<file path="config.mk">
export PLATFORM = ihp-sg13g2
export DESIGN_NAME = tristate_bus_arbiter
export DESIGN_NICKNAME = d
export VERILOG_FILES = /design/src/rtl/tristate_bus_pkg.sv /design/src/rtl/tristate_bus_arbiter_rr_pick.sv /design/src/rtl/tristate_bus_arbiter.sv
export SDC_FILE = /design/constraint.sdc
export NUM_CORES = 1
export LEC_CHECK = 0
export CORE_MARGIN = 24
export CORE_UTILIZATION = 60
export DETAILED_ROUTE_END_ITERATION = 8
export DONT_BUFFER_PORTS = 1
export PLACE_DENSITY = 0.79
export REMOVE_ABC_BUFFERS = 1
export SETUP_SLACK_MARGIN = 0.02
export SYNTH_ARGS = -nofsm -noshare
export SYNTH_HDL_FRONTEND = slang
export SYNTH_HIERARCHICAL = 1
export SYNTH_SLANG_ARGS = --single-unit
</file>
<file path="constraint.sdc">
create_clock -name clk -period 1.4 [get_ports clk]
set_input_delay 0.07 -clock clk [delete_from_list [all_inputs] [get_ports clk]]
set_output_delay 0.07 -clock clk [all_outputs]
set_load 0.05 [all_outputs]
</file>
<file path="src/rtl/tristate_bus_pkg.sv">
// Shared types and sizing helpers for the tristate bus arbiter.
package tristate_bus_pkg;

    typedef enum logic [1:0] {
        IDLE  = 2'd0,
        DRIVE = 2'd1,
        TURN  = 2'd2
    } state_e;

    // Hold counter covers MAX_HOLD up to 255; turnaround counter up to 7.
    localparam int HOLD_W = 8;
    localparam int TURN_W = 3;

    // Index width for an N-entry one-hot vector (at least one bit).
    function automatic int idx_w(input int n);
        return (n > 1) ? $clog2(n) : 1;
    endfunction

endpackage

</file>
<file path="src/rtl/tristate_bus_arbiter_rr_pick.sv">
// Combinational round-robin selector: first set request at or after ptr,
// wrapping at N. Kept generic so other arbiters can reuse it.
module rr_pick #(
    parameter int N  = 4,
    parameter int IW = 2
) (
    input  logic [N-1:0]  req_i,
    input  logic [IW-1:0] ptr_i,
    output logic [N-1:0]  onehot_o,
    output logic [IW-1:0] index_o,
    output logic          valid_o
);

    // Scan N positions starting at the pointer; the first hit wins.
    always_comb begin
        onehot_o = '0;
        index_o  = '0;
        valid_o  = 1'b0;
        for (int k = 0; k < N; k++) begin
            int j;
            j = int'(ptr_i) + k;
            if (j >= N) j = j - N;
            if (!valid_o && req_i[j]) begin
                valid_o     = 1'b1;
                onehot_o[j] = 1'b1;
                index_o     = IW'(j);
            end
        end
    end

endmodule

</file>
<file path="src/rtl/tristate_bus_arbiter.sv">
// Round-robin owner of a shared tristate bus. Each grant is bounded by
// MAX_HOLD cycles and followed by TURNAROUND all-enables-low cycles plus one
// IDLE arbitration cycle, so no two buffers ever drive together.
module tristate_bus_arbiter
    import tristate_bus_pkg::*;
#(
    parameter int N_REQ      = 4,
    parameter int MAX_HOLD   = 16,
    parameter int TURNAROUND = 1
) (
    input  logic                      clk,
    input  logic                      rst_n,
    input  logic [N_REQ-1:0]          req,
    output logic [N_REQ-1:0]          grant,
    output logic [N_REQ-1:0]          drive_en,
    output logic [idx_w(N_REQ)-1:0]   owner_id,
    output logic                      bus_busy,
    output logic                      preempt
);

    localparam int IW = idx_w(N_REQ);

    if (N_REQ < 2 || N_REQ > 16) begin : g_bad_nreq
        $error("tristate_bus_arbiter: N_REQ must be 2..16");
    end
    if (MAX_HOLD < 1 || MAX_HOLD > 255) begin : g_bad_hold
        $error("tristate_bus_arbiter: MAX_HOLD must be 1..255");
    end
    if (TURNAROUND < 1 || TURNAROUND > 7) begin : g_bad_turn
        $error("tristate_bus_arbiter: TURNAROUND must be 1..7");
    end

    state_e             state_q, state_d;
    logic [IW-1:0]      ptr_q, ptr_d;
    logic [IW-1:0]      owner_q, owner_d;
    logic [N_REQ-1:0]   grant_q, grant_d;
    logic [HOLD_W-1:0]  hold_q, hold_d;
    logic [TURN_W-1:0]  turn_q, turn_d;
    logic               busy_q, busy_d;
    logic               preempt_q, preempt_d;

    logic [N_REQ-1:0]   pick_onehot;
    logic [IW-1:0]      pick_index;
    logic               pick_valid;

    rr_pick #(.N(N_REQ), .IW(IW)) u_pick (
        .req_i    (req),
        .ptr_i    (ptr_q),
        .onehot_o (pick_onehot),
        .index_o  (pick_index),
        .valid_o  (pick_valid)
    );

    // State and output registers; reset drops every enable immediately.
    always_ff @(posedge clk or negedge rst_n) begin
        if (!rst_n) begin
            state_q   <= IDLE;
            ptr_q     <= '0;
            owner_q   <= '0;
            grant_q   <= '0;
            hold_q    <= '0;
            turn_q    <= '0;
            busy_q    <= 1'b0;
            preempt_q <= 1'b0;
        end else begin
            state_q   <= state_d;
            ptr_q     <= ptr_d;
            owner_q   <= owner_d;
            grant_q   <= grant_d;
            hold_q    <= hold_d;
            turn_q    <= turn_d;
            busy_q    <= busy_d;
            preempt_q <= preempt_d;
        end
    end

    // Next-state logic: arbitrate in IDLE, count hold in DRIVE, gap in TURN.
    always_comb begin
        state_d   = state_q;
        ptr_d     = ptr_q;
        owner_d   = owner_q;
        grant_d   = grant_q;
        hold_d    = hold_q;
        turn_d    = turn_q;
        busy_d    = busy_q;
        preempt_d = 1'b0;
        unique case (state_q)
            IDLE: begin
                if (pick_valid) begin
                    state_d = DRIVE;
                    grant_d = pick_onehot;
                    owner_d = pick_index;
                    hold_d  = HOLD_W'(1);
                    busy_d  = 1'b1;
                end
            end
            DRIVE: begin
                if (!req[owner_q] || hold_q == HOLD_W'(MAX_HOLD)) begin
                    state_d   = TURN;
                    grant_d   = '0;
                    owner_d   = '0;
                    hold_d    = '0;
                    ptr_d     = (owner_q == IW'(N_REQ - 1)) ? '0 : owner_q + 1'b1;
                    turn_d    = TURN_W'(TURNAROUND);
                    busy_d    = 1'b1;
                    // Only a forced exit counts; a voluntary release is silent.
                    preempt_d = req[owner_q];
                end else begin
                    hold_d = hold_q + 1'b1;
                end
            end
            TURN: begin
                if (turn_q <= TURN_W'(1)) begin
                    state_d = IDLE;
                    turn_d  = '0;
                    busy_d  = 1'b0;
                end else begin
                    turn_d = turn_q - 1'b1;
                end
            end
            default: begin
                state_d = IDLE;
                grant_d = '0;
                owner_d = '0;
                busy_d  = 1'b0;
            end
        endcase
    end

    // Enables mirror the grant: the grant register is only nonzero in DRIVE.
    assign grant    = grant_q;
    assign drive_en = grant_q;
    assign owner_id = owner_q;
    assign bus_busy = busy_q;
    assign preempt  = preempt_q;

endmodule

</file>
# [Word-level counts from Yosys, hierarchy flattened]
# Cells that the tools add are included.
[word_totals] ff_bits=23 inputBits=6 out_inout_bits=12 elab_cells=124
[classes] add_sub_neg=10 magnitude_cmp=14 eq_ne=7 mux=61 bitwise_logic=4 reduce_logical=20
[ops] operator="$ge A32 B1 Y1 const B" count=4
[ops] operator="$lt A32 B4 Y1 const B" count=4
[ops] operator="$mux W32" count=4
[ops] operator="$ge A32 B4 Y1 const B" count=3
[ops] operator="$sub A32 B4 Y32 const B" count=3
[ops] operator="$mux W4" count=6
[ops] operator="$mux W1" count=22
[ops] operator="$mux W2" count=10
[ops] operator="$mux W8" count=2
[ops] operator="$pmux W8 S2" count=1
[ops] operator="$or A4 B4 Y4" count=3
[ops] operator="$pmux W2 S3" count=2
[ops] operator="$pmux W4 S3" count=1
[ops] operator="$bmux W1 S2" count=5
[ops] operator="$add A8 B1 Y8 const B" count=1
[ops] operator="$demux W1 S2" count=4
[ops] operator="$eq A8 B5 Y1 const B" count=1
[ops] operator="$logic_and A1 B1 Y1" count=7
[ops] operator="$add A2 B2 Y3 const B" count=2
[ops] operator="$mux W3" count=2
[ops] operator="$ne A2 B2 Y1 const B" count=3
[ops] operator="$pmux W3 S2" count=1
[ops] operator="$reduce_and A2 Y1" count=3
[ops] operator="$reduce_and A3 Y1" count=2
[ops] operator="other kinds (15)" count=20

# [Longest topological paths before layout]
# Gate-level depths: netlist of the first run.
[logic_depth] ltp_word=17 ltp_mapped=7 depth_no_buf=6

# [By module]
# The synthesis of the first run kept the hierarchy.
[by_module_without_submodules] mod="tristate_bus_arbiter" n_inst=1 cells_per_inst=120 area_each_um2=2115.3 seq_area_each_um2=1126.7
[by_module_without_submodules] mod="rr_pick" n_inst=1 cells_per_inst=33 area_each_um2=326.6 seq_area_each_um2=0.0

# [Worst setup path after synthesis of the first run]
# No wires, ideal clock.
[synth_timing] path_type="register -> register" from="reg owner_q[1], in the netlist owner_id[1]" to="reg ptr_q[0]" setup_ps=123 arrival_time_ps=1075 t_required_ps=1277 setup_slack_ps=202 stages_incl_launch_ff=6 path_buffers=1 synth_period_minus_slack_ps=1198 cell_sequence="dfrbpq_1 > mux2_2 > or3_2 > nand3_1 > buf_8 > mux2_2"
[synth_between] elab_chain_len=5 elab_cells_between_ends=7 cone_classes="eq/ne: 1; mux: 3; reduce/logical: 3"
[synth_rtl] element="from (decl)" line="tristate_bus_arbiter.sv:35" rtl="logic [IW-1:0] owner_q, owner_d;"
[synth_rtl] element="from (signal assigned)" line="tristate_bus_arbiter.sv:68" rtl="owner_q <= owner_d;"
[synth_rtl] element="$bmux W1 S2" line="tristate_bus_arbiter.sv:98" rtl="if (!req[owner_q] || hold_q == HOLD_W'(MAX_HOLD)) begin"
[synth_rtl] element="$mux W1 (not written as such)" line="tristate_bus_arbiter.sv:98"
[synth_rtl] element="$logic_not A1 Y1" line="tristate_bus_arbiter.sv:98"
[synth_rtl] element="$logic_or A1 B1 Y1" line="tristate_bus_arbiter.sv:98"
[synth_rtl] element="$reduce_and A2 Y1 (no source line)"
[synth_rtl] element="to (signal assigned)" line="tristate_bus_arbiter.sv:67" rtl="ptr_q <= ptr_d;"
[synth_rtl] element="to (decl)" line="tristate_bus_arbiter.sv:34" rtl="logic [IW-1:0] ptr_q, ptr_d;"
# Several ways; a longest one is shown, not always the timed one. The select of a mux whose other input is x is not followed.
# A chain may end at the register's enable or synchronous reset.

# [Final worst setup path of the first run]
[layout_timing] from="reg state_q[0]" to="reg hold_q[6]"
[layout_between] elab_chain_len=3 elab_cells_between_ends=6 cone_classes="eq/ne: 2; mux: 1; reduce/logical: 3"
[layout_rtl] element="from (decl)" line="tristate_bus_arbiter.sv:33" rtl="state_e state_q, state_d;"
[layout_rtl] element="from (signal assigned)" line="tristate_bus_arbiter.sv:66" rtl="state_q <= state_d;"
[layout_rtl] element="$eq A2 B1 Y1 or $logic_not A2 Y1 (tied branches)" line="tristate_bus_arbiter.sv:87" rtl="unique case (state_q)"
[layout_rtl] element="$reduce_bool A2 Y1 (no source line) or $ne A2 B2 Y1 (tied branches)"
[layout_rtl] element="$reduce_and A2 Y1 (no source line)"
[layout_rtl] element="to (signal assigned)" line="tristate_bus_arbiter.sv:70" rtl="hold_q <= hold_d;"
[layout_rtl] element="to (decl)" line="tristate_bus_arbiter.sv:37" rtl="logic [HOLD_W-1:0] hold_q, hold_d;"
# Several ways; a longest one is shown, not always the timed one.

==> results of run 1 <==
==> flip-flops by register name, summed over array words and instances (netlist names) <==
| signal | cells |
|---|---|
| bus_busy | 1 |
| drive_en | 4 |
| hold_q | 8 |
| owner_id | 2 |
| preempt | 1 |
| ptr_q | 2 |
| state_q | 2 |
| turn_q | 3 |
==> Yosys cell counts (all sizes together) <==
library cell / count / area (sq um)
dfrbpq: 23 / 1130
nand2: 19 / 145
o21ai: 14 / 127
nor2: 12 / 87.1
buf: 10 / 138
a21oi: 8 / 72.6
a22oi: 8 / 86.8
inv: 8 / 43.5
nand2b: 6 / 54.4
nand3: 6 / 54.4
mux2: 5 / 99.8
nor2b: 5 / 49.0
nand4: 4 / 43.5
or2: 4 / 39.9
or3: 4 / 52.6
xor2: 4 / 58.1
and2: 3 / 27.2
a221oi: 2 / 29.0
nand3b: 2 / 25.4
nor3: 2 / 18.1
a21o: 1 / 12.7
nor4: 1 / 21.8
or4: 1 / 14.5
xnor2: 1 / 14.5
==> path summary, 6_finish.rpt <==
kind / start / end / slack [ps] / cells past startpoint
min reg2reg: drive_en[0]$_DFFE_PN0P_ / drive_en[0]$_DFFE_PN0P_ / 290 / 2
min in group asynchronous: rst_n / turn_q[2]$_DFFE_PN0P_ / 460 / 2
max: state_q[0]$_DFFE_PN0P_ / hold_q[6]$_DFFE_PN0P_ / 180 / 4
max in group asynchronous: rst_n / ptr_q[1]$_DFFE_PN0P_ / 640 / 3
max reg2reg: state_q[0]$_DFFE_PN0P_ / hold_q[6]$_DFFE_PN0P_ / 180 / 4
min: req[1] / drive_en[1]$_DFFE_PN0P_ / 50 / 4
==> per-stage QoR <==
| stage | hold WS (ps) | power [mW] | setup WS [ps] | area [sq um] | cells |
|---|---|---|---|---|---|
| after global placement | 178 | 2.18 | 264 | 2360 | 151 |
| after detailed placement | 178 | 2.20 | 217 | 2360 | 151 |
| after CTS | 40.9 | 2.40 | 193 | 2430 | 158 |
| after global routing | 34.6 | 2.54 | 74.9 | 2460 | 162 |
| after floorplan | 167 | 2.00 | 197 | 2300 | 143 |
| final | 49.2 | 2.40 | 177 | 2460 | 162 |
==> tightest hold or removal path, delay by kind of cell <==
kind            cells  cell delay [ps]
simple gates        1               30
compound gates      3              110
==> per-layer routing <==
metal	vias to the layer above	track usage, %	wire length, um
Metal2	524	13.4	2120
Metal4	0	0.0384	257
Metal1	558	-	-
Metal3	65	6.17	1540
Metal5	-	0	0
==> kinds of logic after synthesis <==
logic type | synth area share, %
flops | 46.1
buf+inv | 7.43
compound gates | 13.4
mux | 4.09
simple gates | 25.9
xor+xnor | 2.97
==> final cells by class <==
class | instances | area, sq um
clock buffers | 5 | 45.4
fillers | 178 | 1370
inverters | 8 | 43.5
clock inverters | 1 | 5.44
flip-flops and latches | 23 | 1130
repair buffers | 13 | 103
multi-input cells | 112 | 1130
==> layout by cell type, fill, tap and decap left out <==
master,synthesis,layout
a21o_1,1,1
a21oi_1,8,8
a221oi_1,2,2
a22oi_1,8,8
and2_1,3,3
buf_1,5,12
buf_2,2,5
dfrbpq_1,23,23
dlygate4sd3_1,0,1
inv_1,8,9
mux2_2,5,5
nand2_1,17,17
nand2_2,2,2
nand2b_1,6,6
nand3_1,6,6
nand3b_1,2,2
nand4_1,4,4
nor2_1,12,12
nor2b_1,4,4
nor2b_2,1,1
nor3_1,2,2
nor4_2,1,1
o21ai_1,14,14
or2_1,2,2
or2_2,2,2
or3_1,3,3
or3_2,1,1
or4_1,1,1
xnor2_1,1,1
xor2_1,4,4
==> what timing repair did <==
action                                 CTS  global route
resized for setup                        0             0
hold buffers                             1             0
setup buffers                            0             0
endpoints found under the hold margin   23             0
==> power breakdown <==
part / switching [mW] / internal [mW]
Combinational: 0.565 / 0.315
Sequential: 0.162 / 1.16
Clock: 0.128 / 0.0734
==> flow_summary_export.csv, run 1 <==
group,metric,value,unit
placement,io_buffers,0,
power,power.density,977,mW/mm^2
yosys,synth_cell_types,32,
sta,fin_crit_sh,87.4,%
floorplan,core_area,0.00383,sq mm
drt,drc,0,
critical_path,crit_arrival,1290,ps
run_status,status,"completed",
drt,ant_nets,0,
clocking,numCtsBuffers,5,
yosys,yosysWarnings,4,
floorplan,initial_core_util,63.7,%
grt,grt_pass1_vias,1032,
sta,layout_min_cycle_time,1220,ps
worst_hold_path,hp-class,"primary input to register",
critical_path,crit_required,1470,ps
flow_run,maxCapViolations,0,
critical_path,max_stage_delay,370,ps
critical_path,crit_family,"simple AND/OR/NAND/NOR gates",
yosys,syn_avg_cell_area,16.0,sq um
grt,antenna_found_initial,0,
sta,drv_fanout,0,
clocking,clock-root-buffer,"buf_2",
clocking,cts_tree,"done",
sta,hold_viol,0,
critical_path,cp-end-kind,"register",
critical_path,crit_type,"register to register",
power,ir_drop,0.00570,V
sta,clock.fmax,817,MHz
clocking,path_clk_slew,60,ps
power,p_leak,99.9,nW
cells_and_area,area_delta_synth_final,0.669,%
critical_path,crit_slowest_cell,"nand4_1",
clocking,cts.sinks,23,
drt,first_pass_iters,4,
critical_path,path_max_fanout,7,
sta,slew_violations,0,
grt,grt_max_degree,24,
placement,dp_hpwl,2950,um
sta,finalSetupTns,0,ps
yosys,syn_inst,153,
floorplan,num_rows,16,
floorplan,die_w,112,um
cells_and_area,nets,169,
sta,maxSlewHeadroom,83.2,%
sta,tightest_slew,421,ps
critical_path,crit_path_start_kind,"register",
grt,grt_first_pass_wirelength,6400,um
placement,gp_congestion,0.494,
floorplan,ios,18,
cells_and_area,drive_above_1_share,10.5,%
yosys,netlist_area,0.00244,sq mm
sta,setup_viol,0,
clocking,cts_htree_levels,2,
grt,grt_usage,4.68,%
floorplan,taps,0,
sta,fin_skew,5.77,ps
floorplan,dieArea,0.0125,sq mm
drt,wl_per_cell,24.2,um
drt,vias_per_cell,7.08,
clocking,clk_latency,200,ps
cells_and_area,post-route-util,64.2,%
drt,drt-total-wl,3930,um
yosys,synth-seq-cells,23,
cells_and_area,n_antenna_cell,0,
drt,vias,1147,
sta,rsz0062_at_grt,"false",
clocking,clock_path_buffers,2,
drt,drt-initial-drc-count,118,
floorplan,die_height,112,um
yosys,ys_seq_area_share,46.1,%
critical_path,path_buf_inv,0,
grt,grt_remaining_overflow,0,
critical_path,path_cells,"or2_1 > nand4_1 > or3_1 > a21oi_1",
Power figures use the tool's default switching activity.
==> inputs of run 2 (changes only) <==
ABC_AREA = 1   (was unset)
CORE_MARGIN = 20   (was 24)
PLACE_DENSITY = 0.78   (was 0.79)
==> flow_summary_export.csv, run 2 <==
group,metric,value,unit
cells_and_area,stdcell_count,260,
yosys,synthFlopType,"dfrbpq_1",
grt,grt_usage,5.95,%
drt,vias,1544,
flow_run,maxCapViolations,0,
placement,gp_congestion,0.506,
drt,top_layer,"Metal4",
cells_and_area,drive_above_1_share,24.2,%
cells_and_area,n_antenna_cell,0,
cells_and_area,fillers,209,
yosys,synthTopCellsByArea,"dfrbpq_1, nand2_1, nand3_1",
critical_path,crit_slowest_cell,"dfrbpq_2",
critical_path,r2r_cells,11,
yosys,synth_top_area_share,39.5,%
yosys,synth_cell_types,22,
placement,io_buffers,0,
power,power.density,1010,mW/mm^2
cells_and_area,largest-register,"hold_q",
sta,fin_crit_sh,102,%
grt,grt_pass1_vias,1464,
cells_and_area,area_delta_synth_final,13.5,%
grt,grt_remaining_overflow,0,
drt,drt-total-wl,5380,um
critical_path,r2r-start,"ptr_q[0]$_DFFE_PN0P_",
yosys,synthMuxAreaShare,0,%
clocking,path_clk_slew,70,ps
placement,dpl_worst_slack,-69.1,ps
clocking,clk_latency,200,ps
sta,drv_fanout,0,
floorplan,ios,18,
power,ir_drop,0.00814,V
sta,slew_violations,0,
yosys,syn_inst,224,
clocking,cts_htree_levels,2,
grt,antenna_found_initial,0,
worst_hold_path,hp-start,"req[2]",
cells_and_area,final_cell_mix,"nand2_1, buf_1, inv_1",
power,p_leak,92.1,nW
critical_path,crit_type,"register to register",
floorplan,die_height,109,um
drt,first_pass_iters,4,
yosys,synthXorXnorAreaFrac,1.52,%
drt,vias_per_cell,5.94,
placement,dp_cells,238,
sta,clock.fmax,701,MHz
critical_path,crit_arrival,1500,ps
critical_path,cp-end-kind,"register",
clocking,cts_tree,"done",
floorplan,core_area,0.00441,sq mm
drt,wl_metal4,255,um
worst_hold_path,holdPathStages,5,
floorplan,die_w,109,um
placement,dp_hpwl,3840,um
sta,tightest_slew,429,ps
critical_path,critical_path_depth,11,
yosys,ys_seq_area_share,39.5,%
sta,rsz0062_at_grt,"true",
power,total_power,3.28,mW
critical_path,max_stage_delay,260,ps
critical_path,crit_family,"simple AND/OR/NAND/NOR gates",
yosys,yosysWarnings,4,
floorplan,num_rows,17,
critical_path,path_max_fanout,6,
grt,grt_max_degree,24,
yosys,synth_commonest_cells,"nand2_1, dfrbpq_1, inv_1, nand3_1, nor2_1",
cells_and_area,nets,267,
cells_and_area,layout_commonest_cell,"nand2_1",
drt,ant_nets,0,
drt,drc,0,
run_status,status,"finished, violations left",
sta,setup_slack,-27.0,ps
sta,maxSlewHeadroom,82.9,%
drt,dr_wl_metal3,2280,um
critical_path,crit_path_start,"ptr_q[0]$_DFFE_PN0P_",
yosys,synth_compound_area_share,4.96,%
floorplan,dieArea,0.0119,sq mm
sta,hold_viol,0,
floorplan,initial_core_util,64.7,%
clocking,clock_path_buffers,2,
critical_path,crit_path_start_kind,"register",
run_status,violations,"setup timing",
sta,setup_viol,6,
yosys,netlist_area,0.00286,sq mm
yosys,synth-seq-cells,23,
yosys,synth_comb_area_leader,"simple AND/OR/NAND/NOR gates",
critical_path,crit_required,1480,ps
sta,fin_skew,6.13,ps
yosys,yosysTopAreaCell,"dfrbpq_1",
floorplan,taps,0,
cells_and_area,register_area,0.00113,sq mm
grt,grt_first_pass_wirelength,8200,um
clocking,numCtsBuffers,5,
clocking,clock-root-buffer,"buf_2",
worst_hold_path,hp-class,"primary input to register",
critical_path,path_buf_inv,2,
yosys,synth.most_common_cell,"nand2_1",
drt,wl_per_cell,20.7,um
yosys,syn_avg_cell_area,12.7,sq um
critical_path,path_cells,"xnor2_1 > nand2_2 > o21ai_1 > nand2b_1 > nand2b_2 > nand2_2 > buf_8 > buf_8 > nor2_2 > nor2_2 > nor3_2",
cells_and_area,multi_input_area,0.00155,sq mm
sta,layout_min_cycle_time,1430,ps
clocking,cts.sinks,23,
sta,holdWs,178,ps
drt,drt-initial-drc-count,90,
cells_and_area,largest_reg_flops,8,
yosys,synth-simple-area-share,45.6,%
drt,wl_metal2,2850,um
run 2: cell count changes in the layout (fill, tap and decap cells not counted), sizes merged, moves of 5 or more:
cell | previous run | this run
a22oi | 8 | 0
buf | 17 | 39
inv | 9 | 29
mux2 | 5 | 0
nand2 | 19 | 76
nand3 | 6 | 21
nor2 | 12 | 27
nor3 | 2 | 11
o21ai | 14 | 7
run 2: final timing paths:
check / endpoint / slack [ps]
setup / recovery: hold_q[5]$_DFFE_PN0P_ / -30
hold / removal: drive_en[2]$_DFFE_PN0P_ / 180
setup reg to reg: hold_q[5]$_DFFE_PN0P_ / -30
hold reg to reg: drive_en[1]$_DFFE_PN0P_ / 300
max in group asynchronous: hold_q[2]$_DFFE_PN0P_ / 590
min in group asynchronous: hold_q[5]$_DFFE_PN0P_ / 530
run 2: per-layer routing:
layer / vias up / global-route usage [%]
Metal1: 785 / -
Metal2: 707 / 14.8
Metal3: 52 / 9.34
Metal4: 0 / 0.362
Metal5: - / 0
run 2: cells by family after synthesis:
| kind of cell | count (synthesis) |
|---|---|
| XOR/XNOR | 3 |
| buffers and inverters | 33 |
| AO/OA/AOI/OAI | 15 |
| flip-flops | 23 |
| AND/OR/NAND/NOR | 150 |
run 2: report_power, final:
group          switching [mW]  internal [mW]
logic                    1.07          0.664
clock network           0.132         0.0736
registers               0.169           1.17
total                    1.38           1.90
run 2: cell type report:
type / instances / area share [%]
Clock buffer: 5 / 1.40
Clock inverter: 1 / 0.168
Inverter: 28 / 5.32
Multi-Input combinational cell: 168 / 47.9
Sequential cell: 23 / 34.9
Timing Repair Buffer: 35 / 10.4
run 2: worst register-to-register path, stage delays in order, from the launching register on:
cell and delay, ps:
dfrbpq_2 260, xnor2_1 190, nand2_2 90, o21ai_1 60
nand2b_1 110, nand2b_2 100, nand2_2 90, buf_8 100
buf_8 70, nor2_2 90, nor2_2 60, nor3_2 80
run 2: what timing repair did:
| item | CTS | global route |
|---|---|---|
| hold buffers | 1 | 0 |
| setup endpoints to repair | 11 | 13 |
| pin swaps | 0 | 9 |
| gates resized for setup | 4 | 21 |
| hold endpoints to repair | 23 | 0 |
| setup buffers | 2 | 9 |
run 2: stage by stage:
| step | area [sq um] | setup TNS (ps) | util, % |
|---|---|---|---|
| global placement | 2920 | 0 | 66.2 |
| detailed placement | 2920 | -201 | 66.2 |
| floorplan | 2780 | -117 | - |
| CTS | 3020 | 0 | 68.4 |
| global route | 3240 | -565 | 73.5 |
| finish | 3240 | -62.5 | 73.5 |
==> inputs of run 3 (changes only) <==
CORE_UTILIZATION = 59   (was 60)
PLACE_DENSITY = 0.77   (was 0.78)
clock period = 1.78 ns   (was 1.4 ns; I/O delays follow)
==> flow_summary_export.csv, run 3 (same netlist as run 2, synthesis figures left out) <==
group,metric,value,unit
clocking,cts_tree,"done",
drt,vias,1376,
critical_path,crit_slowest_cell,"dfrbpq_1",
cells_and_area,n_antenna_cell,0,
cells_and_area,largest_reg_flops,8,
floorplan,ios,18,
sta,fin_crit_sh,89.3,%
worst_hold_path,hp-class,"primary input to register",
placement,dp_hpwl,3730,um
sta,clock.fmax,629,MHz
drt,wl_per_cell,20.2,um
sta,fin_skew,10.3,ps
run_status,status,"completed",
clocking,clock-root-buffer,"buf_2",
placement,io_buffers,0,
flow_run,maxCapViolations,0,
grt,grt_remaining_overflow,0,
drt,wl_metal4,114,um
cells_and_area,nets,244,
floorplan,taps,0,
critical_path,path_max_fanout,7,
floorplan,core_area,0.00444,sq mm
critical_path,r2r-start,"ptr_q[0]$_DFFE_PN0P_",
drt,top_layer,"Metal4",
worst_hold_path,hp-start,"req[2]",
grt,grt_first_pass_wirelength,7880,um
sta,tightest_slew,455,ps
sta,finalSetupTns,0,ps
critical_path,crit_arrival,1650,ps
power,p_leak,106,nW
grt,antenna_found_initial,0,
floorplan,die_height,110,um
sta,slew_violations,0,
sta,maxSlewHeadroom,81.9,%
sta,setup_viol,0,
placement,gp_congestion,0.488,
cells_and_area,stdcell_count,237,
placement,dp_cells,224,
drt,wl_metal2,2510,um
worst_hold_path,hold_end,"drive_en[2]$_DFFE_PN0P_",
critical_path,path_cells,"buf_1 > xnor2_1 > nand2_1 > o21ai_1 > nand2b_1 > nand2b_2 > nand2_2 > nor3_1 > nor2_1 > nor3_2",
cells_and_area,largest-register,"hold_q",
power,ir_drop,0.0112,V
sta,layout_min_cycle_time,1590,ps
worst_hold_path,holdPathStages,5,
clocking,numCtsBuffers,5,
floorplan,initial_core_util,64.3,%
clocking,clk_latency,200,ps
power,power.density,780,mW/mm^2
cells_and_area,final_cell_mix,"nand2_1, dfrbpq_1, inv_1",
floorplan,num_rows,17,
drt,dr_wl_metal3,2160,um
clocking,cts_htree_levels,2,
grt,grt_usage,5.64,%
cells_and_area,fillers,235,
drt,drt-initial-drc-count,56,
sta,hold_viol,0,
sta,rsz0062_at_grt,"false",
cells_and_area,drive_above_1_share,16.5,%
floorplan,die_w,110,um
clocking,clock_path_buffers,2,
critical_path,crit_path_start_kind,"register",
critical_path,r2r_cells,10,
drt,first_pass_iters,4,
drt,vias_per_cell,5.81,
critical_path,r2r_setup_slack,190,ps
drt,drc,0,
critical_path,reg2reg_to,"hold_q[3]$_DFFE_PN0P_",
cells_and_area,layout_commonest_cell,"nand2_1",
drt,ant_nets,0,
critical_path,crit_required,1840,ps
sta,drv_fanout,0,
critical_path,crit_type,"register to register",
floorplan,dieArea,0.0120,sq mm
cells_and_area,area_delta_synth_final,2.86,%
drt,drt-total-wl,4790,um
clocking,ctsResizeCount,0,
grt,grt_pass1_vias,1351,
critical_path,max_stage_delay,220,ps
grt,grt_max_degree,14,
critical_path,cp-end-kind,"register",
clocking,path_clk_slew,70,ps
clocking,cts.sinks,23,
run 3: cell count changes in the layout (fill, tap and decap cells not counted), moves of 2 or more:
cell and change:
dfrbpq_1 +2, buf_8 -4, nor2_2 -6, nand2_2 -9, dfrbpq_2 -2, nand2_1 +9, nor2_1 +6, buf_1 -19
run 3: worst max-delay path by stage:
stage	from	to	slack [ps]	depth (start not counted)
global route	ptr_q[0]$_DFFE_PN0P_	hold_q[3]$_DFFE_PN0P_	50	12
global placement	ptr_q[0]$_DFFE_PN0P_	hold_q[7]$_DFFE_PN0P_	260	10
CTS	ptr_q[0]$_DFFE_PN0P_	hold_q[3]$_DFFE_PN0P_	120	9
finish	ptr_q[0]$_DFFE_PN0P_	hold_q[3]$_DFFE_PN0P_	190	10
floorplan	ptr_q[0]$_DFFE_PN0P_	hold_q[7]$_DFFE_PN0P_	330	11
detailed placement	ptr_q[0]$_DFFE_PN0P_	hold_q[7]$_DFFE_PN0P_	160	9
run 3: what timing repair did:
item                                   CTS  global route
setup endpoints to repair                0             3
hold buffers                             2             0
setup buffers                            0             2
endpoints found under the hold margin   13             0
run 3: through the flow:
step | hold WS (ps) | total power [mW] | setup slack, ps | util [%] | instance area [sq um]
6_report | 180 | 2.29 | 190 | 66.1 | 2940
5_1_grt | 189 | 2.46 | 51.7 | 66.1 | 2940
4_1_cts | 179 | 2.27 | 123 | 65.3 | 2900
3_5_place_dp | 195 | 2.10 | 156 | 63.4 | 2820
3_3_place_gp | 195 | 2.06 | 264 | 63.4 | 2820
2_1_floorplan | 186 | 1.87 | 334 | - | 2780
run 3: metal layers:
| layer | up-vias | GRT usage [%] |
|---|---|---|
| Metal1 | 739 | - |
| Metal2 | 610 | 13.9 |
| Metal3 | 27 | 9.26 |
| Metal4 | 0 | 0 |
| Metal5 | - | 0 |
run 3: report_power, final:
group / switching, mW / internal (mW) / total (mW)
combinational: 0.674 / 0.342 / 1.02
sequential: 0.202 / 0.914 / 1.12
clock: 0.101 / 0.0579 / 0.159
total: 0.977 / 1.31 / 2.29
run 3: cell type report:
cell class / count / area (sq um) / area share, %
clock inverters: 1 / 5.44 / 0.185
flip-flops and latches: 23 / 1130 / 38.4
inverters: 28 / 169 / 5.74
clock buffers: 5 / 45.4 / 1.54
repair buffers: 12 / 105 / 3.58
multi-input cells: 168 / 1490 / 50.6
run 3: worst max-delay path, delay by kind of cell (launching register included):
kind	cells	cell delay, ps
and+or+nand+nor	7	820
DFF	1	220
xor gates and xnor gates	1	180
buffers and inverters	1	160
AOI/OAI and AO/OA	1	80
